**config.mk**
```make
export PLATFORM = asap7
export DESIGN_NAME = mips_mem_arbiter_flat
export DESIGN_NICKNAME = d
export VERILOG_FILES = /design/src/rtl/mips_mem_arbiter_pkg.sv /design/src/rtl/mips_mem_arbiter_if.sv /design/src/rtl/mips_mem_arbiter_rr_starve_ctr.sv /design/src/rtl/mips_mem_arbiter.sv /design/src/flat_wrapper.sv
export SDC_FILE = /design/constraint.sdc
export NUM_CORES = 1
export LEC_CHECK = 0
export BUFFER_PORTS_ARGS = -buffer_cell BUFx3_ASAP7_75t_R
export CELL_PAD_IN_SITES_DETAIL_PLACEMENT = 0
export CELL_PAD_IN_SITES_GLOBAL_PLACEMENT = 1
export CORE_MARGIN = 2
export CORE_UTILIZATION = 19
export CORNER = BC
export DETAILED_ROUTE_END_ITERATION = 10
export PLACE_DENSITY = 0.84
export SKIP_LAST_GASP = 1
export SLEW_MARGIN = 0
export SYNTH_ARGS = -nofsm -noshare
export SYNTH_HDL_FRONTEND = slang
export SYNTH_SLANG_ARGS = --single-unit
```
**constraint.sdc**
```tcl
# times in ps, capacitances in fF
create_clock -name clk -period 670 [get_ports clk]
set_input_delay 201 -clock clk [delete_from_list [all_inputs] [get_ports clk]]
set_output_delay 201 -clock clk [all_outputs]
set_load 2 [all_outputs]
```
**src/rtl/mips_mem_arbiter_pkg.sv**
```systemverilog
// mips32_pkg: shared types for the MIPS32 unified-memory arbiter.
// Holds the FSM state encoding, requester IDs and width defaults.
package mips32_pkg;

    localparam int ADDR_W_DEF = 10;
    localparam int DATA_W_DEF = 32;

    typedef enum logic [1:0] {
        RUN   = 2'd0,
        DRAIN = 2'd1,
        DEBUG = 2'd2
    } arb_state_t;

    typedef enum logic [1:0] {
        ID_NONE = 2'd0,
        ID_IF   = 2'd1,
        ID_D    = 2'd2,
        ID_DBG  = 2'd3
    } req_id_t;

endpackage

```
**src/rtl/mips_mem_arbiter_if.sv**
```systemverilog
// mips_mem_arbiter_if: requester and memory-port bundle of the arbiter.
// master = pipeline/memory side, slave = arbiter side.
interface mips_mem_arbiter_if
    import mips32_pkg::*;
#(
    parameter int ADDR_W = ADDR_W_DEF,
    parameter int DATA_W = DATA_W_DEF
) ();

    logic              if_req;
    logic [ADDR_W-1:0] if_addr;
    logic              if_gnt;
    logic              if_rvalid;

    logic              d_req;
    logic              d_we;
    logic [ADDR_W-1:0] d_addr;
    logic [DATA_W-1:0] d_wdata;
    logic              d_gnt;
    logic              d_rvalid;

    logic              dbg_req;
    logic              dbg_we;
    logic [ADDR_W-1:0] dbg_addr;
    logic [DATA_W-1:0] dbg_wdata;
    logic              dbg_gnt;
    logic              dbg_rvalid;

    logic              stall_if;
    logic              stall_mem;

    logic              mem_en;
    logic              mem_we;
    logic [ADDR_W-1:0] mem_addr;
    logic [DATA_W-1:0] mem_wdata;
    logic [DATA_W-1:0] mem_rdata;

    modport master (
        output if_req, if_addr,
        input  if_gnt, if_rvalid,
        output d_req, d_we, d_addr, d_wdata,
        input  d_gnt, d_rvalid,
        output dbg_req, dbg_we, dbg_addr, dbg_wdata,
        input  dbg_gnt, dbg_rvalid,
        input  stall_if, stall_mem,
        input  mem_en, mem_we, mem_addr, mem_wdata,
        output mem_rdata
    );

    modport slave (
        input  if_req, if_addr,
        output if_gnt, if_rvalid,
        input  d_req, d_we, d_addr, d_wdata,
        output d_gnt, d_rvalid,
        input  dbg_req, dbg_we, dbg_addr, dbg_wdata,
        output dbg_gnt, dbg_rvalid,
        output stall_if, stall_mem,
        output mem_en, mem_we, mem_addr, mem_wdata,
        input  mem_rdata
    );

endinterface

```
**src/rtl/mips_mem_arbiter_rr_starve_ctr.sv**
```systemverilog
// mips_rr_starve_ctr: counts consecutive denied fetch cycles, saturating.
// Ports: clk, rst_n, clr, inc in; promote out (count reached MAX_WAIT).
module mips_rr_starve_ctr #(
    parameter int MAX_WAIT = 4
) (
    input  logic clk,
    input  logic rst_n,
    input  logic clr,
    input  logic inc,
    output logic promote
);

    logic [3:0] cnt;

    always_ff @(posedge clk) begin
        if (!rst_n || clr) begin
            cnt <= '0;
        end else if (inc && !promote) begin
            cnt <= cnt + 4'd1;
        end
    end

    assign promote = (cnt == 4'(MAX_WAIT));

endmodule

```
**src/rtl/mips_mem_arbiter.sv**
```systemverilog
// mips_mem_arbiter: shares one memory port among IF, MEM and debug.
// Ports: clk, rst_n, cpu_halted; bus (slave) carries requests/grants/mem.
module mips_mem_arbiter
    import mips32_pkg::*;
#(
    parameter int ADDR_W   = ADDR_W_DEF,
    parameter int DATA_W   = DATA_W_DEF,
    parameter int MAX_WAIT = 4
) (
    input  logic              clk,
    input  logic              rst_n,
    input  logic              cpu_halted,
    mips_mem_arbiter_if.slave bus
);

    arb_state_t        state;
    arb_state_t        nstate;
    req_id_t           gid;
    req_id_t           last_id;
    logic              promote;
    logic              rd_gnt;
    logic              we_sel;
    logic [ADDR_W-1:0] addr_sel;
    logic [DATA_W-1:0] wdata_sel;
    logic              ctr_clr;
    logic              ctr_inc;

    always_ff @(posedge clk) begin
        if (!rst_n) begin
            state <= RUN;
        end else begin
            state <= nstate;
        end
    end

    always_comb begin
        nstate = state;
        unique case (state)
            RUN:     if (cpu_halted) nstate = DRAIN;
            DRAIN:   nstate = DEBUG;
            DEBUG:   if (!cpu_halted) nstate = RUN;
            default: nstate = RUN;
        endcase
    end

    // Grant decode: a halt seen this cycle still arbitrates under RUN.
    always_comb begin
        gid = ID_NONE;
        if (rst_n) begin
            unique case (state)
                RUN: begin
                    if (bus.if_req && (promote || !bus.d_req)) begin
                        gid = ID_IF;
                    end else if (bus.d_req) begin
                        gid = ID_D;
                    end
                end
                DEBUG: begin
                    if (bus.dbg_req) gid = ID_DBG;
                end
                default: gid = ID_NONE;
            endcase
        end
    end

    always_comb begin
        we_sel    = 1'b0;
        addr_sel  = '0;
        wdata_sel = '0;
        unique case (gid)
            ID_IF: begin
                addr_sel = bus.if_addr;
            end
            ID_D: begin
                we_sel    = bus.d_we;
                addr_sel  = bus.d_addr;
                wdata_sel = bus.d_wdata;
            end
            ID_DBG: begin
                we_sel    = bus.dbg_we;
                addr_sel  = bus.dbg_addr;
                wdata_sel = bus.dbg_wdata;
            end
            default: begin
                we_sel = 1'b0;
            end
        endcase
    end

    assign rd_gnt = (gid != ID_NONE) && !we_sel;

    // Remembers who owns the read in flight so rdata can be tagged.
    always_ff @(posedge clk) begin
        if (!rst_n) begin
            last_id <= ID_NONE;
        end else begin
            last_id <= rd_gnt ? gid : ID_NONE;
        end
    end

    assign bus.if_gnt    = (gid == ID_IF);
    assign bus.d_gnt     = (gid == ID_D);
    assign bus.dbg_gnt   = (gid == ID_DBG);

    // Held low in reset so a read issued just before reset is dropped.
    assign bus.if_rvalid  = rst_n && (last_id == ID_IF);
    assign bus.d_rvalid   = rst_n && (last_id == ID_D);
    assign bus.dbg_rvalid = rst_n && (last_id == ID_DBG);

    assign bus.stall_if  = rst_n && bus.if_req && !bus.if_gnt;
    assign bus.stall_mem = rst_n && bus.d_req && !bus.d_gnt;

    assign bus.mem_en    = (gid != ID_NONE);
    assign bus.mem_we    = we_sel;
    assign bus.mem_addr  = addr_sel;
    assign bus.mem_wdata = wdata_sel;

    // Starvation count only matters in RUN; it restarts on return.
    assign ctr_clr = (state != RUN) || !bus.if_req || bus.if_gnt;
    assign ctr_inc = bus.if_req && !bus.if_gnt;

    mips_rr_starve_ctr #(
        .MAX_WAIT (MAX_WAIT)
    ) u_starve (
        .clk     (clk),
        .rst_n   (rst_n),
        .clr     (ctr_clr),
        .inc     (ctr_inc),
        .promote (promote)
    );

endmodule
```
**src/flat_wrapper.sv**
```systemverilog
// flat-port wrapper written by rule: the top's interface ports become plain ports
module mips_mem_arbiter_flat import mips32_pkg::*;
#(
    parameter int ADDR_W   = ADDR_W_DEF,
    parameter int DATA_W   = DATA_W_DEF,
    parameter int MAX_WAIT = 4
)
  (clk, rst_n, cpu_halted, bus_if_req, bus_if_addr, bus_if_gnt, bus_if_rvalid, bus_d_req, bus_d_we, bus_d_addr, bus_d_wdata, bus_d_gnt, bus_d_rvalid, bus_dbg_req, bus_dbg_we, bus_dbg_addr, bus_dbg_wdata, bus_dbg_gnt, bus_dbg_rvalid, bus_stall_if, bus_stall_mem, bus_mem_en, bus_mem_we, bus_mem_addr, bus_mem_wdata, bus_mem_rdata);
  mips_mem_arbiter_if #(.ADDR_W(ADDR_W), .DATA_W(DATA_W)) bus_i ();
  input  logic clk;
  input  logic rst_n;
  input  logic cpu_halted;
  input wire logic [$bits(bus_i.if_req)-1:0] bus_if_req;
  input wire logic [$bits(bus_i.if_addr)-1:0] bus_if_addr;
  output wire logic [$bits(bus_i.if_gnt)-1:0] bus_if_gnt;
  output wire logic [$bits(bus_i.if_rvalid)-1:0] bus_if_rvalid;
  input wire logic [$bits(bus_i.d_req)-1:0] bus_d_req;
  input wire logic [$bits(bus_i.d_we)-1:0] bus_d_we;
  input wire logic [$bits(bus_i.d_addr)-1:0] bus_d_addr;
  input wire logic [$bits(bus_i.d_wdata)-1:0] bus_d_wdata;
  output wire logic [$bits(bus_i.d_gnt)-1:0] bus_d_gnt;
  output wire logic [$bits(bus_i.d_rvalid)-1:0] bus_d_rvalid;
  input wire logic [$bits(bus_i.dbg_req)-1:0] bus_dbg_req;
  input wire logic [$bits(bus_i.dbg_we)-1:0] bus_dbg_we;
  input wire logic [$bits(bus_i.dbg_addr)-1:0] bus_dbg_addr;
  input wire logic [$bits(bus_i.dbg_wdata)-1:0] bus_dbg_wdata;
  output wire logic [$bits(bus_i.dbg_gnt)-1:0] bus_dbg_gnt;
  output wire logic [$bits(bus_i.dbg_rvalid)-1:0] bus_dbg_rvalid;
  output wire logic [$bits(bus_i.stall_if)-1:0] bus_stall_if;
  output wire logic [$bits(bus_i.stall_mem)-1:0] bus_stall_mem;
  output wire logic [$bits(bus_i.mem_en)-1:0] bus_mem_en;
  output wire logic [$bits(bus_i.mem_we)-1:0] bus_mem_we;
  output wire logic [$bits(bus_i.mem_addr)-1:0] bus_mem_addr;
  output wire logic [$bits(bus_i.mem_wdata)-1:0] bus_mem_wdata;
  input wire logic [$bits(bus_i.mem_rdata)-1:0] bus_mem_rdata;
  assign bus_i.if_req = bus_if_req;
  assign bus_i.if_addr = bus_if_addr;
  assign bus_if_gnt = bus_i.if_gnt;
  assign bus_if_rvalid = bus_i.if_rvalid;
  assign bus_i.d_req = bus_d_req;
  assign bus_i.d_we = bus_d_we;
  assign bus_i.d_addr = bus_d_addr;
  assign bus_i.d_wdata = bus_d_wdata;
  assign bus_d_gnt = bus_i.d_gnt;
  assign bus_d_rvalid = bus_i.d_rvalid;
  assign bus_i.dbg_req = bus_dbg_req;
  assign bus_i.dbg_we = bus_dbg_we;
  assign bus_i.dbg_addr = bus_dbg_addr;
  assign bus_i.dbg_wdata = bus_dbg_wdata;
  assign bus_dbg_gnt = bus_i.dbg_gnt;
  assign bus_dbg_rvalid = bus_i.dbg_rvalid;
  assign bus_stall_if = bus_i.stall_if;
  assign bus_stall_mem = bus_i.stall_mem;
  assign bus_mem_en = bus_i.mem_en;
  assign bus_mem_we = bus_i.mem_we;
  assign bus_mem_addr = bus_i.mem_addr;
  assign bus_mem_wdata = bus_i.mem_wdata;
  assign bus_i.mem_rdata = bus_mem_rdata;
  mips_mem_arbiter #(.ADDR_W(ADDR_W), .DATA_W(DATA_W), .MAX_WAIT(MAX_WAIT)) u_core (.clk(clk), .rst_n(rst_n), .cpu_halted(cpu_halted), .bus(bus_i));
endmodule
```
==> metrics list, run 1 <==
* Die ar.: 156 µm²
- CP Capture Type: output port
- The tree is rooted in a BUFx2.
* Nets: 388
- The number of antenna diodes in the final layout is 0.
- The most used flip-flop cell after synthesis is DFFHQNx1.
- The worst setup path is of the input port to output port kind.
- Final critical-path required period: approximately 580 ps
* Flop and latch count out of synthesis: 8
* Horizontal die dimension: between 10 and 15 µm
* Unrepaired setup endpoints after global routing: no
- The path class of the tightest hold or removal check is flop to flop.
- At the pin with the least slew margin, the transition time is 117 ps.
- In the final layout, the share of cells above drive strength 1 is 71.4%.
- For this configuration, the core starts out at a cell density of around a fifth.
* Number of warnings printed during yosys synthesis: 1
- Setup violations remaining at the end of the flow were counted as 0.
* Latest clock arrival within the worst-skew pair: 28 ps
- In this run the power density over the cells is 2720 mW/mm².
* Routed Wire Length: ~790 µm
- H-tree depth reported by CTS: 1
- Net Count, Synth: 241
* Max-slew violation count: 0
- For this run, the top clock speed supported by timing is about 1700 MHz.
- At the end of routability-driven placement, the weighted congestion stood at 0.551.
* Min Hold Slack: 47.4 ps
- CP startpoint kind: input port
* Number of DRC markers after the initial detailed-route iteration: 40
* Total half-perimeter wirelength after legalization and detailed placement: 710 µm
- Area of the core: roughly 68 µm²
- Leaving out fill and tap cells, the most frequent cells in the layout are 154 x BUFx3, 33 x AO22x1, 10 x AO222x2.
- In the final layout, flip-flops and latches occupy 2.33 µm².
- Max-Cap Viols: 0
- Highest metal used: M5
- Number of sinks driven by the clock tree: 8
- In this run, post-CTS repair resized a total of 0 instances.
- Distinct cells, synth: 25
- In this run the vertical extent of the chip is 12.5 µm.
- Wire segments on M3 add up to 297 µm in the final route.
* Number of placement rows: 30
* Leak: 18.5 nW
- The number of hold-slack violations in the final timing report came to 0.
- Wire length of the first global-routing pass: about 1.1 mm
* Clock tree skew after final layout: 1.64 ps
- Highest fanout seen on the critical path: 45
- Buffers placed on the I/O ports in this run total between 150 and 200.
- Proportion of synthesized chip area in sequential cells: 17.1%
- Vias in the first global route: 1840
- For this run, design rule violations remaining after detail routing come to 0.
- Wire length on M2: between 200 and 250 µm
* Sum of M4 wire segment lengths after detailed routing: 147 µm
- Number of buffers on the longest clock path: 2
- VDD sags by at most 0.642 mV.
* Fraction of the cycle the final worst path needs: 86.2%
- Netlist area before placement: 13.7 µm²
- The area growth from synthesis to layout is 105%.
* Result of the run: complete, no violations
* TritonRoute pass-1 iters: 2
- Clk pin slew, worst setup/hold paths: 11 ps
- Post-CTS timing repair inserted 0 buffers for setup.
* Proportion of synthesized flip-flops having asynchronous set or reset: 0%
* Total congestion overflow: 0
* Average wire length per cell after detail routing: 2.54 µm
- The library cell used most frequently in the layout, excluding fill and tap cells, is BUFx3.
- TritonCTS created 3 clock buffers.
- For this block, the via count after detailed routing is 1875.
- Largest net degree at the start of global routing: 46
- In the routed layout, each cell is associated on average with a via count of 6.01.
* Slew headroom: 63.4%
- Syn_area_per_cell: between 0.1 and 0.15 µm²
- End-of-flow core utilization: 41.1%
* Final antenna-violating net count: 0
* Area used by multi-input combinational logic: approximately 9.9 µm²
* Count of boundary I/O pins: around 190
- For the worst setup path, the data required time is 469 ps.
- Data on the critical path arrives at its endpoint at roughly 380 ps.
* TritonCTS clock tree: done
* Gate count of the mapped netlist: ~110
- Aggregate negative setup slack: 0 ps
* Number of filler instances in the final layout: 336
* Cts hold-fix bufs: 0
- Across every metal layer, demand over resource in global routing totals around 5.8%.
-- critical path: stages --
cell and delay (ps):
BUFx3 12, INVx1 9, OR4x1 33, AND3x2 46, AO222x2 49, BUFx3 15
-- flip-flops by register name, indices dropped and copies added, names as in the netlist --
signal / count
u_core.last_id: 2
u_core.state: 2
u_core.u_starve.cnt: 4
-- worst paths after layout --
path | cells past startpoint | slack, ps | endpoint | startpoint
hold / removal | 1 | 47 | u_core.last_id[1]$_SDFF_PN0_ | u_core.state[0]$_SDFFE_PN0P_
setup reg to reg | 4 | 487 | u_core.last_id[1]$_SDFF_PN0_ | u_core.state[1]$_SDFFE_PN0P_
hold reg to reg | 1 | 47 | u_core.last_id[1]$_SDFF_PN0_ | u_core.state[0]$_SDFFE_PN0P_
setup / recovery | 6 | 92 | bus_mem_addr[0] | bus_if_req
-- report_power, final --
group	total, mW	internal [mW]	switching [mW]
sequential	0.0199	0.0190	0.000897
combinational	0.0446	0.0293	0.0152
clock	0.0119	0.00599	0.00595
-- layout make-up --
cell class,count,area share [%]
Timing Repair Buffer,154,48.0
Tap cell,60,6.24
Sequential cell,8,8.32
Clock buffer,3,0.780
Multi-Input combinational cell,79,35.4
Inverter,8,1.25
-- layer usage --
layer | up-vias | global-route usage [%]
M4 | 84 | 5.00
M6 | 0 | 0
M7 | - | 0
M3 | 179 | 9.59
M5 | 0 | 4.51
M1 | 728 | -
M2 | 884 | 10.0
-- synthesized netlist by cell type (2+ instances only) --
| cell type | instances | area, µm² |
|---|---|---|
| AND2x2 | 5 | 0.437 |
| NAND2x1 | 2 | 0.175 |
| OR3x1 | 2 | 0.175 |
| NOR2x1 | 2 | 0.175 |
| DFFHQNx1 | 8 | 2.33 |
| AO222x2 | 10 | 1.75 |
| OAI21x1 | 2 | 0.233 |
| BUFx2 | 8 | 0.583 |
| INVx1 | 8 | 0.350 |
| OA211x2 | 2 | 0.233 |
| AO21x1 | 2 | 0.175 |
| AND4x1 | 2 | 0.204 |
| AND3x1 | 9 | 0.787 |
| BUFx6f | 2 | 0.292 |
| AO22x1 | 33 | 4.33 |
-- cells by family (layout without fill, tap and decap cells) --
| group | Yosys count | count (layout) | synth area share (%) |
|---|---|---|---|
| buffers and inverters | 20 | 165 | 10.4 |
| flip-flops | 8 | 8 | 17.1 |
| AO/OA/AOI/OAI | 51 | 51 | 51.8 |
| AND/OR/NAND/NOR | 26 | 26 | 18.3 |
| XOR/XNOR | 2 | 2 | 2.35 |
-- metrics by stage --
| stage | std cells | worst slack, ps | area (µm²) | power, mW |
|---|---|---|---|---|
| after floorplan | 107 | 150 | 13.7 | 0.0376 |
| after global placement | 309 | 96.6 | 27.8 | 0.0651 |
| after detailed placement | 309 | 97.2 | 27.8 | 0.0652 |
| after CTS | 312 | 93.7 | 28.0 | 0.0767 |
| after global routing | 312 | 83.2 | 28.0 | 0.0789 |
| final | 312 | 92.4 | 28.0 | 0.0764 |
(Power assumes the default switching activity.)
==> run 2: changes to the inputs <==
Settings changed: ABC_AREA set to 1, CORE_UTILIZATION 19 to 23, PLACE_DENSITY 0.84 to 0.86, SLEW_MARGIN 0 to 20.
==> metrics list, run 2 <==
- The design area is 32.4 µm² (+15%).
- Horizontal die dimension: 12.9 µm (+3.5%)
- The maximum count of clock buffers along a single path is 2 (unchanged).
* Critical path cell sequence: BUFx3, AND3x1, INVx1, NOR2x1, AOI21x1, NAND2x1, BUFx3
* Final weighted congestion of routability-driven global placement: 0.530 (-3.8%)
- Cell repeated most along the worst path: BUFx3
- Wire length of the first global-routing pass: 1.20 mm (+7.7%)
* Max-slew violation count: 0 (unchanged)
- AND3x1 takes more of the synthesized area than any other cell.
- CTS placed an instance of BUFx2 at the clock tree root.
* Cts hold-fix bufs: 0 (unchanged)
- Drt via density: 5.77 (-3.9%)
- Latest clock arrival within the worst-skew pair: 28 ps (about the same)
- The number of setup violations in the final report came to 0 (unchanged).
- The post-route clock period utilization was 86.7% (+0.46 points).
- The final wirelength came to 835 µm (+5.3%).
- On the critical path the largest part of the delay comes from simple AND/OR/NAND/NOR gates.
- The worst setup slack after layout is 89.3 ps (-3.09 ps).
* Syn_area_per_cell: 0.0988 µm² (-23%)
* Max Fclk: 1720 MHz (-0.53%)
* Reg with most FFs: u_core.u_starve.cnt
- The path class of the tightest hold or removal check is flop to flop.
* Busiest layer in global routing: M2
* Antenna fix cells: 0 (unchanged)
- In the layout the commonest cells are 155 x BUFx3, 51 x AND3x1, 32 x AO21x1.
- Number of placement rows: 32 (+6.7%)
* Initial core utilization: 23.9% (+3.9 points)
- Post-DP Area: 32.2 µm² (+16%)
- The via count of the first global-routing pass is 2167 (+18%).
- TritonRoute pass-1 iters: 2 (unchanged)
- Counting instances in the post-synthesis netlist gives the leading cell types as 51 x AND3x1, 32 x AO21x1, 29 x NAND2x1.
- Final critical-path required period: 581 ps (+3.09 ps)
- The power density over the cells came to 2600 mW/mm² (-4.6%).
* Most instantiated library cell after synthesis: AND3x1
* Area fraction of the dominant cell type after synthesis: 24.4% (-7.3 points)
- The clock skew is 1.30 ps (-0.345 ps).
- Setup repair after global routing left no endpoint under its margin.
- The M3 track demand over resource was 8.40% (-1.2 points).
* Flop and latch count out of synthesis: 8 (unchanged)
- Net Count, Synth: 319 (+32%)
- The total half-perimeter wirelength after legalization and detailed placement was 710 µm (+0.11%).
- The critical path required time is 469 ps (about the same).
* Arrival time worst endpoint: 380 ps (+3 ps)
- Netlist area before placement: 18.3 µm² (+34%)
- The largest net degree at the start of global routing came to 44 (-4.3%).
- In the final layout, the registers with the most flip-flops are u_core.u_starve.cnt (4), u_core.last_id (2), u_core.state (2).
- Fraction of layout cells with a size suffix above 1: 51.4% (-20 points)
- The clock sink total was 8 (unchanged).
- The flow ran to the end, and the final reports show no timing, DRC or antenna violations.
* Gate count of the mapped netlist: 185 (+73%)
- Die ar.: 167 µm² (+7.0%)
- The M2 track utilization from global routing is 11.8% (+1.8 points).
- M4 Use GR: 3.85% (-1.1 points)
- Total congestion overflow: 0 (unchanged)
- The static leakage power was 23.8 nW (+29%).
* # DRC: 0 (unchanged)
* Average wire length per cell after detail routing: 2.14 µm (-16%)
- Critical path class: input port to output port
- The number of flip-flops under the largest register name was 4 (unchanged).
- Highest fanout seen on the critical path: 33 (-27%)
- The post-CTS setup buffer count came to 0 (unchanged).
- CP Buf/Inv Count: 3 (unchanged)
* Relative area change from synthesis to final layout: 77.1%
- The actual slew at the worst max-slew pin was 95.8 ps (-21.2 ps).
- H-tree depth reported by CTS: 1 (unchanged)
* Final antenna-violating net count: 0 (unchanged)
- The relative max-transition margin came to 70.1% (+6.6 points).
- End-of-flow core utilization: 42.3% (+1.2 points)
- The die boundary height was 12.9 µm (+3.5%).
- Proportion of synthesized flip-flops having asynchronous set or reset: 0% (unchanged)
* CP startpoint kind: input port
* Hold Vio Cnt, Final: 0 (unchanged)
- The number of nets in the finished design was 463 (+19%).
- The placeable core region is 76.5 µm² (+12%).
- Worst Setup Slack post-DPL: 93.8 ps (-3.41 ps)
- STA classifies the critical path endpoint as an output port.
- Max-Cap Viols: 0 (unchanged)
- Among all flip-flop cells after synthesis, the most frequent one is DFFHQNx1.
- Number of warnings printed during yosys synthesis: 1 (unchanged)
* Count of port buffers added during placement: 153 (unchanged)
* Largest stage delay on the critical path: 44 ps (-6 ps)
* Proportion of synthesized chip area in sequential cells: 12.8% (-4.3 points)
- Count of boundary I/O pins: 186 (unchanged)
* Total via count after detailed routing: 2257 (+20%)
- The number of buffers created by CTS is 3 (unchanged).
* Aggregate negative setup slack: 0 ps (unchanged)
- Overall global routing resource usage: 5.65% (-0.14 points)
- Clk pin slew, worst setup/hold paths: 11 ps (about the same)
* Count of instances resized after the clock tree is built: 0 (unchanged)
- The count of unique library cells instantiated by Yosys came to 18 (-28%).
- After synthesis, the cell types taking the most area are AND3x1 24%, AO21x1 15%, NAND2x1 14%, DFFHQNx1 13%, AOI21x1 8.9%.
* Cell with the biggest individual delay on the critical path: NOR2x1
* Number of DRC markers after the initial detailed-route iteration: 25 (-38%)
- Maximum vdd drop: 0.476 mV (-26%)
* TritonCTS clock tree: done
- Commonest non-fill, non-tap cell in the layout: BUFx3
[run 2: cell types whose count changed after synthesis, sizes merged, moves of 2 or more]
cell	change
AOI21	+14
OAI21	+4
NOR2	+5
INV	+4
OR3	-2
AO22	-33
AND3	+40
NAND2	+28
AO222	-10
BUF	+4
AO21	+30
[run 2: metrics by stage]
stage          hold WS [ps]  std cells  total power, mW
2_1_floorplan          42.3        185           0.0449
3_3_place_gp           43.9        388           0.0730
3_5_place_dp           44.5        388           0.0732
4_1_cts                44.6        391           0.0848
5_1_grt                46.0        391           0.0875
6_report               44.2        391           0.0842
[run 2: per-layer routing]
layer	wire length, µm	part of all wire, %
M2	305	37
M3	279	33
M4	137	16
M5	113	14
M6	0	0
M7	0	0
[run 2: worst paths after layout]
check                                      start                                   to  slack, ps  depth (start not counted)
min reg2reg  u_core.u_starve.cnt[0]$_SDFFE_PP0P_  u_core.u_starve.cnt[0]$_SDFFE_PP0P_         44                          1
min          u_core.u_starve.cnt[0]$_SDFFE_PP0P_  u_core.u_starve.cnt[0]$_SDFFE_PP0P_         44                          1
max reg2reg         u_core.state[1]$_SDFFE_PN0P_         u_core.last_id[0]$_SDFF_PN0_        486                          7
max                                        rst_n                      bus_mem_addr[1]         89                          7
[run 2: cells by family after synthesis]
logic type / share of synthesized area, %
buffers and inverters: 11.7
DFF: 12.8
AOI/OAI and AO/OA: 28.7
and+or+nand+nor: 46.8
[run 2: final cells by class]
| class | count | area (µm²) |
|---|---|---|
| Multi-Input combinational cell | 149 | 13.8 |
| Sequential cell | 8 | 2.33 |
| Clock buffer | 3 | 0.219 |
| Tap cell | 64 | 1.87 |
| Inverter | 12 | 0.598 |
| Timing Repair Buffer | 155 | 13.6 |
| Fill cell | 445 | 44.1 |
[run 2: where the power goes]
| part | internal, mW | switching (mW) | total, mW |
|---|---|---|---|
| clock | 0.00599 | 0.00593 | 0.0119 |
| combinational | 0.0298 | 0.0224 | 0.0522 |
| sequential | 0.0193 | 0.000782 | 0.0200 |
| total | 0.0551 | 0.0291 | 0.0842 |
==> run 3: changes to the inputs <==
Settings changed: CELL_PAD_IN_SITES_DETAIL_PLACEMENT 0 to 1, CELL_PAD_IN_SITES_GLOBAL_PLACEMENT 1 to 2, CORE_UTILIZATION 23 to 16, PLACE_DENSITY 0.86 to 0.83.
==> metrics list, run 3 (same netlist as run 2, synthesis figures left out) <==
* Cell repeated most along the worst path: BUFx3
- Largest registers: u_core.u_starve.cnt (4), u_core.last_id (2), u_core.state (2)
- The number of hold-slack violations in the final timing report is 0 (unchanged).
- The clock-pin slew of the registers on the worst-case setup and hold paths was 11 ps (about the same).
* TritonCTS clock tree: done
- The total count of max-transition violations in the final report came to 0 (unchanged).
- The tree is rooted in a BUFx2.
- The maximum count of clock buffers along a single path is 2 (unchanged).
- The area used by sequential logic in the layout was 2.33 µm² (unchanged).
* Max-Cap Viols: 0 (unchanged)
- The number of port buffers came to 153 (unchanged).
- The routed wirelength normalized by instance count is 2.29 µm (+7.4%).
* Count of boundary I/O pins: 186 (unchanged)
* Required arrival time at the worst endpoint: 469 ps (about the same)
- The arrival time of data at the critical path endpoint was 376 ps (-4 ps).
- The number of setup violations in the final report was 0 (unchanged).
- Antenna fix cells: 0 (unchanged)
* Cts hold-fix bufs: 0 (unchanged)
- Fraction of layout cells with a size suffix above 1: 51.5% (+0.15 points)
- Critical path cell sequence: BUFx3, AND3x1, INVx1, NOR2x1, AOI21x1, NAND2x1, BUFx3
- The final setup TNS was 0 ps (unchanged).
* Number of flip-flops under the largest register name: 4 (unchanged)
- The worst ir drop on vdd was 0.619 mV (+30%).
- Total half-perimeter wirelength after legalization and detailed placement: 807 µm (+14%)
- Number of sinks driven by the clock tree: 8 (unchanged)
- Routed Wire Length: 927 µm (+11%)
- The post-CTS setup buffer count was 0 (unchanged).
- Drt via density: 5.67 (-1.7%)
- The clock insertion delay at the later pin of the skew report came to 27 ps (about the same).
- Vias in the first global route: 2375 (+9.6%)
* Die ar.: 216 µm² (+29%)
- The actual slew at the worst max-slew pin came to 91.2 ps (-4.64 ps).
- The die span in x was 14.7 µm (+14%).
- The slowest stage of the critical path is the NOR2x1 cell.
- Max Fclk: 1730 MHz (+0.71%)
- Count of instances resized after the clock tree is built: 0 (unchanged)
- Largest delay contributor family on the critical path: simple AND/OR/NAND/NOR gates
- The DRC violation count after routing was 0 (unchanged).
- Largest net degree at the start of global routing: 44 (unchanged)
- The top cell types in the final layout, fill and taps aside, are 156 x BUFx3, 51 x AND3x1, 32 x AO21x1.
- The combined buffer and inverter count along the critical path came to 3 (unchanged).
- Fraction of the cycle the final worst path needs: 86.1% (-0.61 points)
- Slew headroom: 71.5% (+1.4 points)
- Highest fanout seen on the critical path: 23 (-30%)
* CP Capture Type: output port
- The weighted congestion at the end of routability-driven global placement is 0.529 (-0.13%).
* Relative area change from synthesis to final layout: 79.5%
* TritonRoute pass-1 iters: 4 (+2)
* Nets: 464 (+0.22%)
- Total via count after detailed routing: 2292 (+1.6%)
* Number of DRC markers after the initial detailed-route iteration: 37 (+48%)
- The placeable core region is 109 µm² (+42%).
- Final antenna-violating net count: 0 (unchanged)
- Leak: 23.9 nW (+0.39%)
- Final setup margin: 93.4 ps (+4.11 ps)
* Critical path class: input port to output port
* Final critical-path required period: 577 ps (-4.11 ps)
- Unrepaired setup endpoints after global routing: no
* Overall global routing resource usage: 4.87% (-0.78 points)
* Commonest non-fill, non-tap cell in the layout: BUFx3
- The count of H-tree levels built during CTS was 1 (unchanged).
- The number of buffers created by CTS is 3 (unchanged).
* Largest stage delay on the critical path: 43 ps (about the same)
- Path category of the worst min-delay check: flop to flop
- The run finished with clean final reports.
- Wire length of the first global-routing pass: 1.35 mm (+12%)
- Area used by multi-input combinational logic: 13.8 µm² (unchanged)
- Total congestion overflow: 0 (unchanged)
* CP startpoint kind: input port
- The filler cell count came to 692 (+56%).
- Number of placement rows: 38 (+19%)
- The initial core utilization came to 16.8% (-7.1 points).
* Floorplan die height: 14.7 µm (+14%)
* Reg with most FFs: u_core.u_starve.cnt
* Clock tree skew after final layout: 1.16 ps (-0.133 ps)
* Worst Setup Slack post-DPL: 95.6 ps (+1.76 ps)
* Total power divided by cell area: 2570 mW/mm² (-0.99%)
-- run 3: cell types whose count changed in the layout (fill, tap and decap cells not counted) --
cell / delta
BUFx3: +1
-- run 3: worst reg2reg max path, delay by kind of cell, from the launching register on --
kind,cells,stage delay (ps)
AOI/OAI and AO/OA,1,14
DFF,1,44
and+or+nand+nor,4,89
buffers and inverters,2,44
-- run 3: cell type report --
class / count / share of cell area (%)
Multi-Input combinational cell: 149 / 42.1
Timing Repair Buffer: 156 / 41.6
Sequential cell: 8 / 7.11
Tap cell: 76 / 6.75
Inverter: 12 / 1.82
Clock buffer: 3 / 0.666
-- run 3: final timing paths --
kind | from | to | slack (ps) | cells past startpoint
hold / removal | u_core.u_starve.cnt[0]$_SDFFE_PP0P_ | u_core.u_starve.cnt[0]$_SDFFE_PP0P_ | 45 | 1
hold reg to reg | u_core.u_starve.cnt[0]$_SDFFE_PP0P_ | u_core.u_starve.cnt[0]$_SDFFE_PP0P_ | 45 | 1
setup reg to reg | u_core.state[1]$_SDFFE_PN0P_ | u_core.last_id[0]$_SDFF_PN0_ | 472 | 7
setup / recovery | rst_n | bus_mem_addr[4] | 93 | 7
-- run 3: power by group --
group | internal, mW | switching, mW
Combinational | 0.0299 | 0.0226
Sequential | 0.0192 | 0.000788
Clock | 0.00600 | 0.00595
-- run 3: metrics by stage --
step / std cells / area [µm²] / util [%] / power [mW] / hold slack, ps
2_1_floorplan: 185 / 18.3 / - / 0.0449 / 42.3
3_3_place_gp: 401 / 32.6 / 30.0 / 0.0734 / 44.1
3_5_place_dp: 401 / 32.6 / 30.0 / 0.0738 / 44.9
4_1_cts: 404 / 32.8 / 30.2 / 0.0856 / 45.3
5_1_grt: 404 / 32.8 / 30.2 / 0.0881 / 47.2
6_report: 404 / 32.8 / 30.2 / 0.0845 / 44.8
-- run 3: per-layer routing --
metal / global-route usage [%] / routed length (µm)
M5: 3.98 / 137
M7: 0 / 0
M3: 7.73 / 332
M6: 0 / 0
M2: 10.0 / 337
M4: 2.73 / 119
